--- config.mk ---
export PLATFORM = ihp-sg13g2
export DESIGN_NAME = cordic_vec_responder
export DESIGN_NICKNAME = d
export VERILOG_FILES = /design/src/rtl/cordic_vec_responder.sv
export SDC_FILE = /design/constraint.sdc
export NUM_CORES = 2
export LEC_CHECK = 0
export ABC_CLOCK_PERIOD_IN_PS = 15300
export CAP_MARGIN = 0
export CORE_ASPECT_RATIO = 0.7
export CORE_MARGIN = 20
export CORE_UTILIZATION = 35
export DETAILED_ROUTE_END_ITERATION = 8
export DONT_BUFFER_PORTS = 1
export PLACE_DENSITY_LB_ADDON = 0.05
export SYNTH_ARGS = -nofsm -noshare
export SYNTH_HDL_FRONTEND = slang
export SYNTH_SLANG_ARGS = --single-unit
--- constraint.sdc ---
create_clock -name clk -period 15.3 [get_ports clk]
set_clock_uncertainty 0.1 [all_clocks]
set_input_delay 1.53 -clock clk [delete_from_list [all_inputs] [get_ports clk]]
set_output_delay 1.53 -clock clk [all_outputs]
set_load 0.01 [all_outputs]
--- src/rtl/cordic_vec_responder.sv ---
// Iterative vectoring-mode CORDIC responder, one micro-rotation per clock.
// Returns gain-compensated magnitude, rotation directions, quadrant and angle.
module cordic_vec_responder #(
    parameter int DATA_WIDTH    = 32,
    parameter int CORDIC_WIDTH  = 38,
    parameter int CORDIC_STAGES = 16,
    parameter int ANGLE_WIDTH   = 16
) (
    input  logic                     clk,
    input  logic                     reset,
    input  logic                     vec_en,
    input  logic [DATA_WIDTH-1:0]    vec_xin,
    input  logic [DATA_WIDTH-1:0]    vec_yin,
    input  logic                     vec_angle_calc_en,
    output logic                     busy,
    output logic                     vec_opvld,
    output logic [DATA_WIDTH-1:0]    vec_xout,
    output logic [CORDIC_STAGES-1:0] vec_microRot_out,
    output logic                     vec_microRot_out_start,
    output logic [1:0]               vec_quad_out,
    output logic [ANGLE_WIDTH-1:0]   vec_angle_out
);
    localparam int FRAC   = 4;
    localparam int CNT_W  = (CORDIC_STAGES > 1) ? $clog2(CORDIC_STAGES) : 1;
    localparam int PROD_W = CORDIC_WIDTH + 17;
    localparam int SCL_W  = PROD_W - 20;
    localparam int EXT_W  = CORDIC_WIDTH - DATA_WIDTH;

    localparam logic [CNT_W-1:0] LAST = CNT_W'(CORDIC_STAGES - 1);
    localparam logic signed [16:0] K_GAIN = 17'sh09B75;
    localparam logic [ANGLE_WIDTH-1:0] HALF_TURN =
        {1'b1, {(ANGLE_WIDTH-1){1'b0}}};
    localparam logic [DATA_WIDTH-1:0] POS_MAX =
        {1'b0, {(DATA_WIDTH-1){1'b1}}};

    typedef enum logic [1:0] {IDLE, ITER, COMP} state_t;

    state_t                          r_state;
    logic signed [CORDIC_WIDTH-1:0]  r_x;
    logic signed [CORDIC_WIDTH-1:0]  r_y;
    logic [ANGLE_WIDTH-1:0]          r_z;
    logic [CNT_W-1:0]                r_cnt;
    logic [CORDIC_STAGES-1:0]        r_rot;
    logic [1:0]                      r_quad;
    logic                            r_aen;
    logic                            r_zero;
    logic                            r_busy;
    logic                            r_opvld;
    logic                            r_start;
    logic [DATA_WIDTH-1:0]           r_xout;
    logic [CORDIC_STAGES-1:0]        r_rot_out;
    logic [1:0]                      r_quad_out;
    logic [ANGLE_WIDTH-1:0]          r_ang_out;

    logic signed [CORDIC_WIDTH-1:0]  w_xext;
    logic signed [CORDIC_WIDTH-1:0]  w_yext;
    logic signed [CORDIC_WIDTH-1:0]  w_xabs;
    logic signed [CORDIC_WIDTH-1:0]  w_yabs;
    logic signed [CORDIC_WIDTH-1:0]  w_xsh;
    logic signed [CORDIC_WIDTH-1:0]  w_ysh;
    logic signed [CORDIC_WIDTH-1:0]  w_xnx;
    logic signed [CORDIC_WIDTH-1:0]  w_ynx;
    logic [ANGLE_WIDTH-1:0]          w_znx;
    logic [ANGLE_WIDTH-1:0]          w_atan;
    logic [CORDIC_STAGES-1:0]        w_rot_nx;
    logic                            w_dir;
    logic signed [PROD_W-1:0]        w_prod;
    logic [SCL_W-1:0]                w_scl;
    logic [DATA_WIDTH-1:0]           w_mag;
    logic [ANGLE_WIDTH-1:0]          w_ang;

    // Arctangent table, pi = 2^(ANGLE_WIDTH-1), values for a 16-bit angle.
    function automatic logic [ANGLE_WIDTH-1:0] atan_lut(
        input logic [CNT_W-1:0] i
    );
        int v;
        case (int'(i))
            0:       v = 8192;
            1:       v = 4836;
            2:       v = 2555;
            3:       v = 1297;
            4:       v = 651;
            5:       v = 326;
            6:       v = 163;
            7:       v = 81;
            8:       v = 41;
            9:       v = 20;
            10:      v = 10;
            11:      v = 5;
            12:      v = 3;
            13:      v = 1;
            14:      v = 1;
            default: v = 0;
        endcase
        return ANGLE_WIDTH'(v);
    endfunction

    assign w_xext = {{EXT_W{vec_xin[DATA_WIDTH-1]}}, vec_xin};
    assign w_yext = {{EXT_W{vec_yin[DATA_WIDTH-1]}}, vec_yin};
    assign w_xabs = vec_xin[DATA_WIDTH-1] ? -w_xext : w_xext;
    assign w_yabs = vec_yin[DATA_WIDTH-1] ? -w_yext : w_yext;

    // One micro-rotation driven by the sign of the current y.
    always_comb begin
        w_dir    = ~r_y[CORDIC_WIDTH-1];
        w_xsh    = r_x >>> r_cnt;
        w_ysh    = r_y >>> r_cnt;
        w_atan   = atan_lut(r_cnt);
        w_rot_nx = r_rot;
        w_rot_nx[r_cnt] = w_dir;
        if (w_dir) begin
            w_xnx = r_x + w_ysh;
            w_ynx = r_y - w_xsh;
            w_znx = r_z + w_atan;
        end else begin
            w_xnx = r_x - w_ysh;
            w_ynx = r_y + w_xsh;
            w_znx = r_z - w_atan;
        end
    end

    assign w_prod = r_x * K_GAIN;
    assign w_scl  = SCL_W'(w_prod >>> 20);

    // Gain compensation with clamping into the non-negative Q16.16 range.
    always_comb begin
        if (w_scl[SCL_W-1]) begin
            w_mag = '0;
        end else if (|w_scl[SCL_W-2:DATA_WIDTH-1]) begin
            w_mag = POS_MAX;
        end else begin
            w_mag = w_scl[DATA_WIDTH-1:0];
        end
    end

    // Map the first-quadrant angle back to the input quadrant.
    always_comb begin
        unique case (r_quad)
            2'b00:   w_ang = r_z;
            2'b10:   w_ang = HALF_TURN - r_z;
            2'b01:   w_ang = -r_z;
            default: w_ang = r_z - HALF_TURN;
        endcase
    end

    // Request FSM: accept, iterate, compensate, with registered outputs.
    always_ff @(posedge clk) begin
        if (reset) begin
            r_state    <= IDLE;
            r_x        <= '0;
            r_y        <= '0;
            r_z        <= '0;
            r_cnt      <= '0;
            r_rot      <= '0;
            r_quad     <= '0;
            r_aen      <= 1'b0;
            r_zero     <= 1'b0;
            r_busy     <= 1'b0;
            r_opvld    <= 1'b0;
            r_start    <= 1'b0;
            r_xout     <= '0;
            r_rot_out  <= '0;
            r_quad_out <= '0;
            r_ang_out  <= '0;
        end else begin
            r_opvld <= 1'b0;
            r_start <= 1'b0;
            unique case (r_state)
                IDLE: begin
                    if (vec_en) begin
                        r_x     <= w_xabs <<< FRAC;
                        r_y     <= w_yabs <<< FRAC;
                        r_z     <= '0;
                        r_cnt   <= '0;
                        r_rot   <= '0;
                        r_quad  <= {vec_xin[DATA_WIDTH-1],
                                    vec_yin[DATA_WIDTH-1]};
                        r_aen   <= vec_angle_calc_en;
                        r_zero  <= (vec_xin == '0) && (vec_yin == '0);
                        r_busy  <= 1'b1;
                        r_state <= ITER;
                    end
                end
                ITER: begin
                    r_x   <= w_xnx;
                    r_y   <= w_ynx;
                    r_z   <= w_znx;
                    r_rot <= w_rot_nx;
                    r_cnt <= r_cnt + 1'b1;
                    if (r_cnt == LAST) begin
                        r_rot_out  <= w_rot_nx;
                        r_quad_out <= r_quad;
                        r_start    <= 1'b1;
                        r_state    <= COMP;
                    end
                end
                COMP: begin
                    r_xout    <= w_mag;
                    r_ang_out <= (r_aen && !r_zero) ? w_ang : '0;
                    r_opvld   <= 1'b1;
                    r_busy    <= 1'b0;
                    r_state   <= IDLE;
                end
                default: r_state <= IDLE;
            endcase
        end
    end

    assign busy                   = r_busy;
    assign vec_opvld              = r_opvld;
    assign vec_xout               = r_xout;
    assign vec_microRot_out       = r_rot_out;
    assign vec_microRot_out_start = r_start;
    assign vec_quad_out           = r_quad_out;
    assign vec_angle_out          = r_ang_out;

endmodule

==> results.json <==
{
  "status": "finished, violations left",
  "violations": "max-fanout violations",
  "hold_path.class": "reg -> reg",
  "r2r_cells": 40,
  "route.metal4.wl_mm": 3.19,
  "yosysMostFrequentCell": "xnor2_1",
  "clock_latency_ps": 350,
  "postCtsSetupBuffers": 0,
  "grt_max_degree": 81,
  "worst-path-max-fanout": 8,
  "io_buffers": 0,
  "arrival_ps": 7760,
  "finalSetupTns_ps": 0,
  "synth_top_area_share": 0.150,
  "start_util": 0.354,
  "grt-ovfl-total": 0,
  "cp-start-kind": "register",
  "grt_setup_unrepaired": "false",
  "antenna_found_initial": 2,
  "netlist_top_cells_count": "xnor2_1, nor2_1, o21ai_1",
  "wl_metal3_mm": 105,
  "area_delta_synth_final_pct": -1.62,
  "synth_area_sq_um": 74500,
  "setup.worst_path.class": "reg -> reg",
  "maxSlewHeadroom": 0.565,
  "wl_metal2_mm": 92.5,
  "htreeDepth": 5,
  "grt_first_pass_wirelength_mm": 299,
  "ant_nets": 0,
  "antenna_cells": 0,
  "dieWidth_microns": 591,
  "viasPerCell": 6.54,
  "clk_pin_slew_worst_paths_ps": 30,
  "dpl.hpwl_mm": 169,
  "synthCells": 6144,
  "min-delay-start": "r_rot[4]",
  "drc_errors": 0,
  "post_drt_wl_per_cell_microns": 33.0,
  "cts_sinks": 199,
  "synth_compound_area_frac": 0.212,
  "ys_seq_area_frac": 0.131,
  "ff2ff_setup_slack_ps": 7650,
  "r2r-end": "vec_xout[7]",
  "ys_ff_latch": 199,
  "drive_above_1_share": 0.0262,
  "synth_area_leaders": "xnor2_1, dfrbpq_1, o21ai_1, nor2_1, nand2_1",
  "cts-root-buf": "buf_16",
  "cpPeakStageDelay_ps": 380,
  "fill_cells": 14300,
  "drt-pass1-iter-count": 4,
  "coreArea_sq_um": 210000,
  "num_rows": 101,
  "holdBufCountCts": 0,
  "nets": 6165,
  "synth_comb_area_leader": "simple AND/OR/NAND/NOR gates",
  "grt_use_total": 0.101,
  "hold_viol_final": 0,
  "setup_viol_count_final": 0,
  "crit_path_end_kind": "register",
  "worst_pin_slew_ps": 1090,
  "cts_buffers": 49,
  "synth_xor_area_frac": 0.195,
  "die_h_microns": 426,
  "cts_tree": "done",
  "finalCritPeriodShare": 0.500,
  "grt_pass1_vias": 41100,
  "synthMuxAreaShare": 0.0816,
  "yosys_warnings": 1,
  "maxCapViolCount": 0,
  "finalCriticalPeriod_ps": 7650,
  "routed-via-count": 39900,
  "drv_fanout": 1,
  "required_ps": 15400,
  "yosys.area_share.simple": 0.257,
  "cts_resized": 0,
  "drt-total-wl_mm": 201,
  "synth_cell_types": 46,
  "clock_path_buffers": 3,
  "gp_congestion": 0.490,
  "io_pins": 137,
  "fmax_ghz": 0.131,
  "nWellTaps": 0,
  "hold_path_end": "vec_microRot_out[4]",
  "yosys.area.top_type": "xnor2_1",
  "drt_iter0_markers": 1784,
  "rr_startpoint": "r_x[6]",
  "slew_violations": 0,
  "fp.dieArea_sq_um": 252000,
  "cp_slowest_cell": "a221oi_1",
  "syn_avg_cell_area_sq_um": 12.1,
  "hold_path_depth": 2,
  "yosys_most_used_dff": "dfrbpq_1"
}
[final cells by class]
type / count / area (sq um) / share of cell area
multi-input cells: 5006 / 55500 / 0.757
flip-flops and latches: 199 / 9750 / 0.133
repair buffers: 459 / 3330 / 0.0455
clock buffers: 49 / 2220 / 0.0303
tie cells: 200 / 1450 / 0.0198
inverters: 182 / 1020 / 0.0139
clock inverters: 7 / 38.1 / 0.000520
[cells in the final DEF, fill, tap and decap left out, drive strengths merged, types with 13 or more instances in the layout]
cell / instances
xnor2: 769
nor2: 624
o21ai: 574
nand2: 548
buf: 508
a21oi: 429
xor2: 231
a221oi: 202
dfrbpq: 199
tiehi: 199
mux2: 190
inv: 189
nand2b: 180
nor2b: 174
a22oi: 162
nand3: 151
nor3: 147
a21o: 144
and2: 137
or2: 78
mux4: 69
nand4: 50
nor4: 39
nand3b: 27
and3: 27
or3: 22
and4: 19
or4: 13
[flip-flops by register name, summed over array words and instances, names as in the netlist]
signal	cells
r_rot	15
vec_microRot_out	16
r_aen	1
r_quad	2
busy	1
vec_angle_out	16
vec_microRot_out_start	1
r_y	38
w_atan	14
r_state	2
vec_opvld	1
r_x	38
vec_xout	31
r_z	16
r_cnt	4
r_zero	1
vec_quad_out	2
[stage by stage]
step	cells	worst slack (ps)	hold slack [ps]	area [sq um]	utilization
final	6102	7650	189	73300	0.348
after global placement	6046	7600	188	71000	0.338
after detailed placement	6046	7530	188	71000	0.338
after CTS	6102	7520	196	73300	0.348
after floorplan	6342	10100	171	75900	-
after global routing	6102	6690	204	73300	0.348
[kinds of logic (layout without fill, tap and decap cells)]
| family | count (synthesis) | count (layout) |
|---|---|---|
| simple gates | 2236 | 2236 |
| compound gates | 1511 | 1511 |
| xor+xnor | 1000 | 1000 |
| buf+inv | 937 | 697 |
| mux | 259 | 259 |
| flops | 199 | 199 |
| other cells | 2 | 200 |
[worst max-delay path by stage]
stage | start | to | slack [ps] | cells past startpoint
CTS | r_x[6] | vec_xout[4] | 7520 | 40
global route | r_x[6] | vec_xout[0] | 6690 | 40
finish | r_x[6] | vec_xout[7] | 7650 | 40
detailed placement | r_x[8] | vec_xout[0] | 7530 | 42
global placement | r_x[8] | vec_xout[3] | 7600 | 43
floorplan | r_cnt[1] | r_y[36] | 10100 | 48
[worst max-delay path, delay by kind of cell, from the launching register on]
kind | cells | cell delay [ps]
DFF | 1 | 290
AOI/OAI and AO/OA | 20 | 3530
xor gates and xnor gates | 3 | 650
buffers and inverters | 7 | 1470
and+or+nand+nor | 10 | 1460
[layer usage]
layer   track usage  up-vias  part of all wire
Metal3        0.195      528              0.52
Metal5     0.000398        -            0.0011
Metal4     0.000391       14             0.016
Metal2        0.208    18700              0.46
Metal1            -    20700                 -
Power is not shown: default switching activity piles up to over one toggle a cycle in this logic, so the estimate is an artifact.
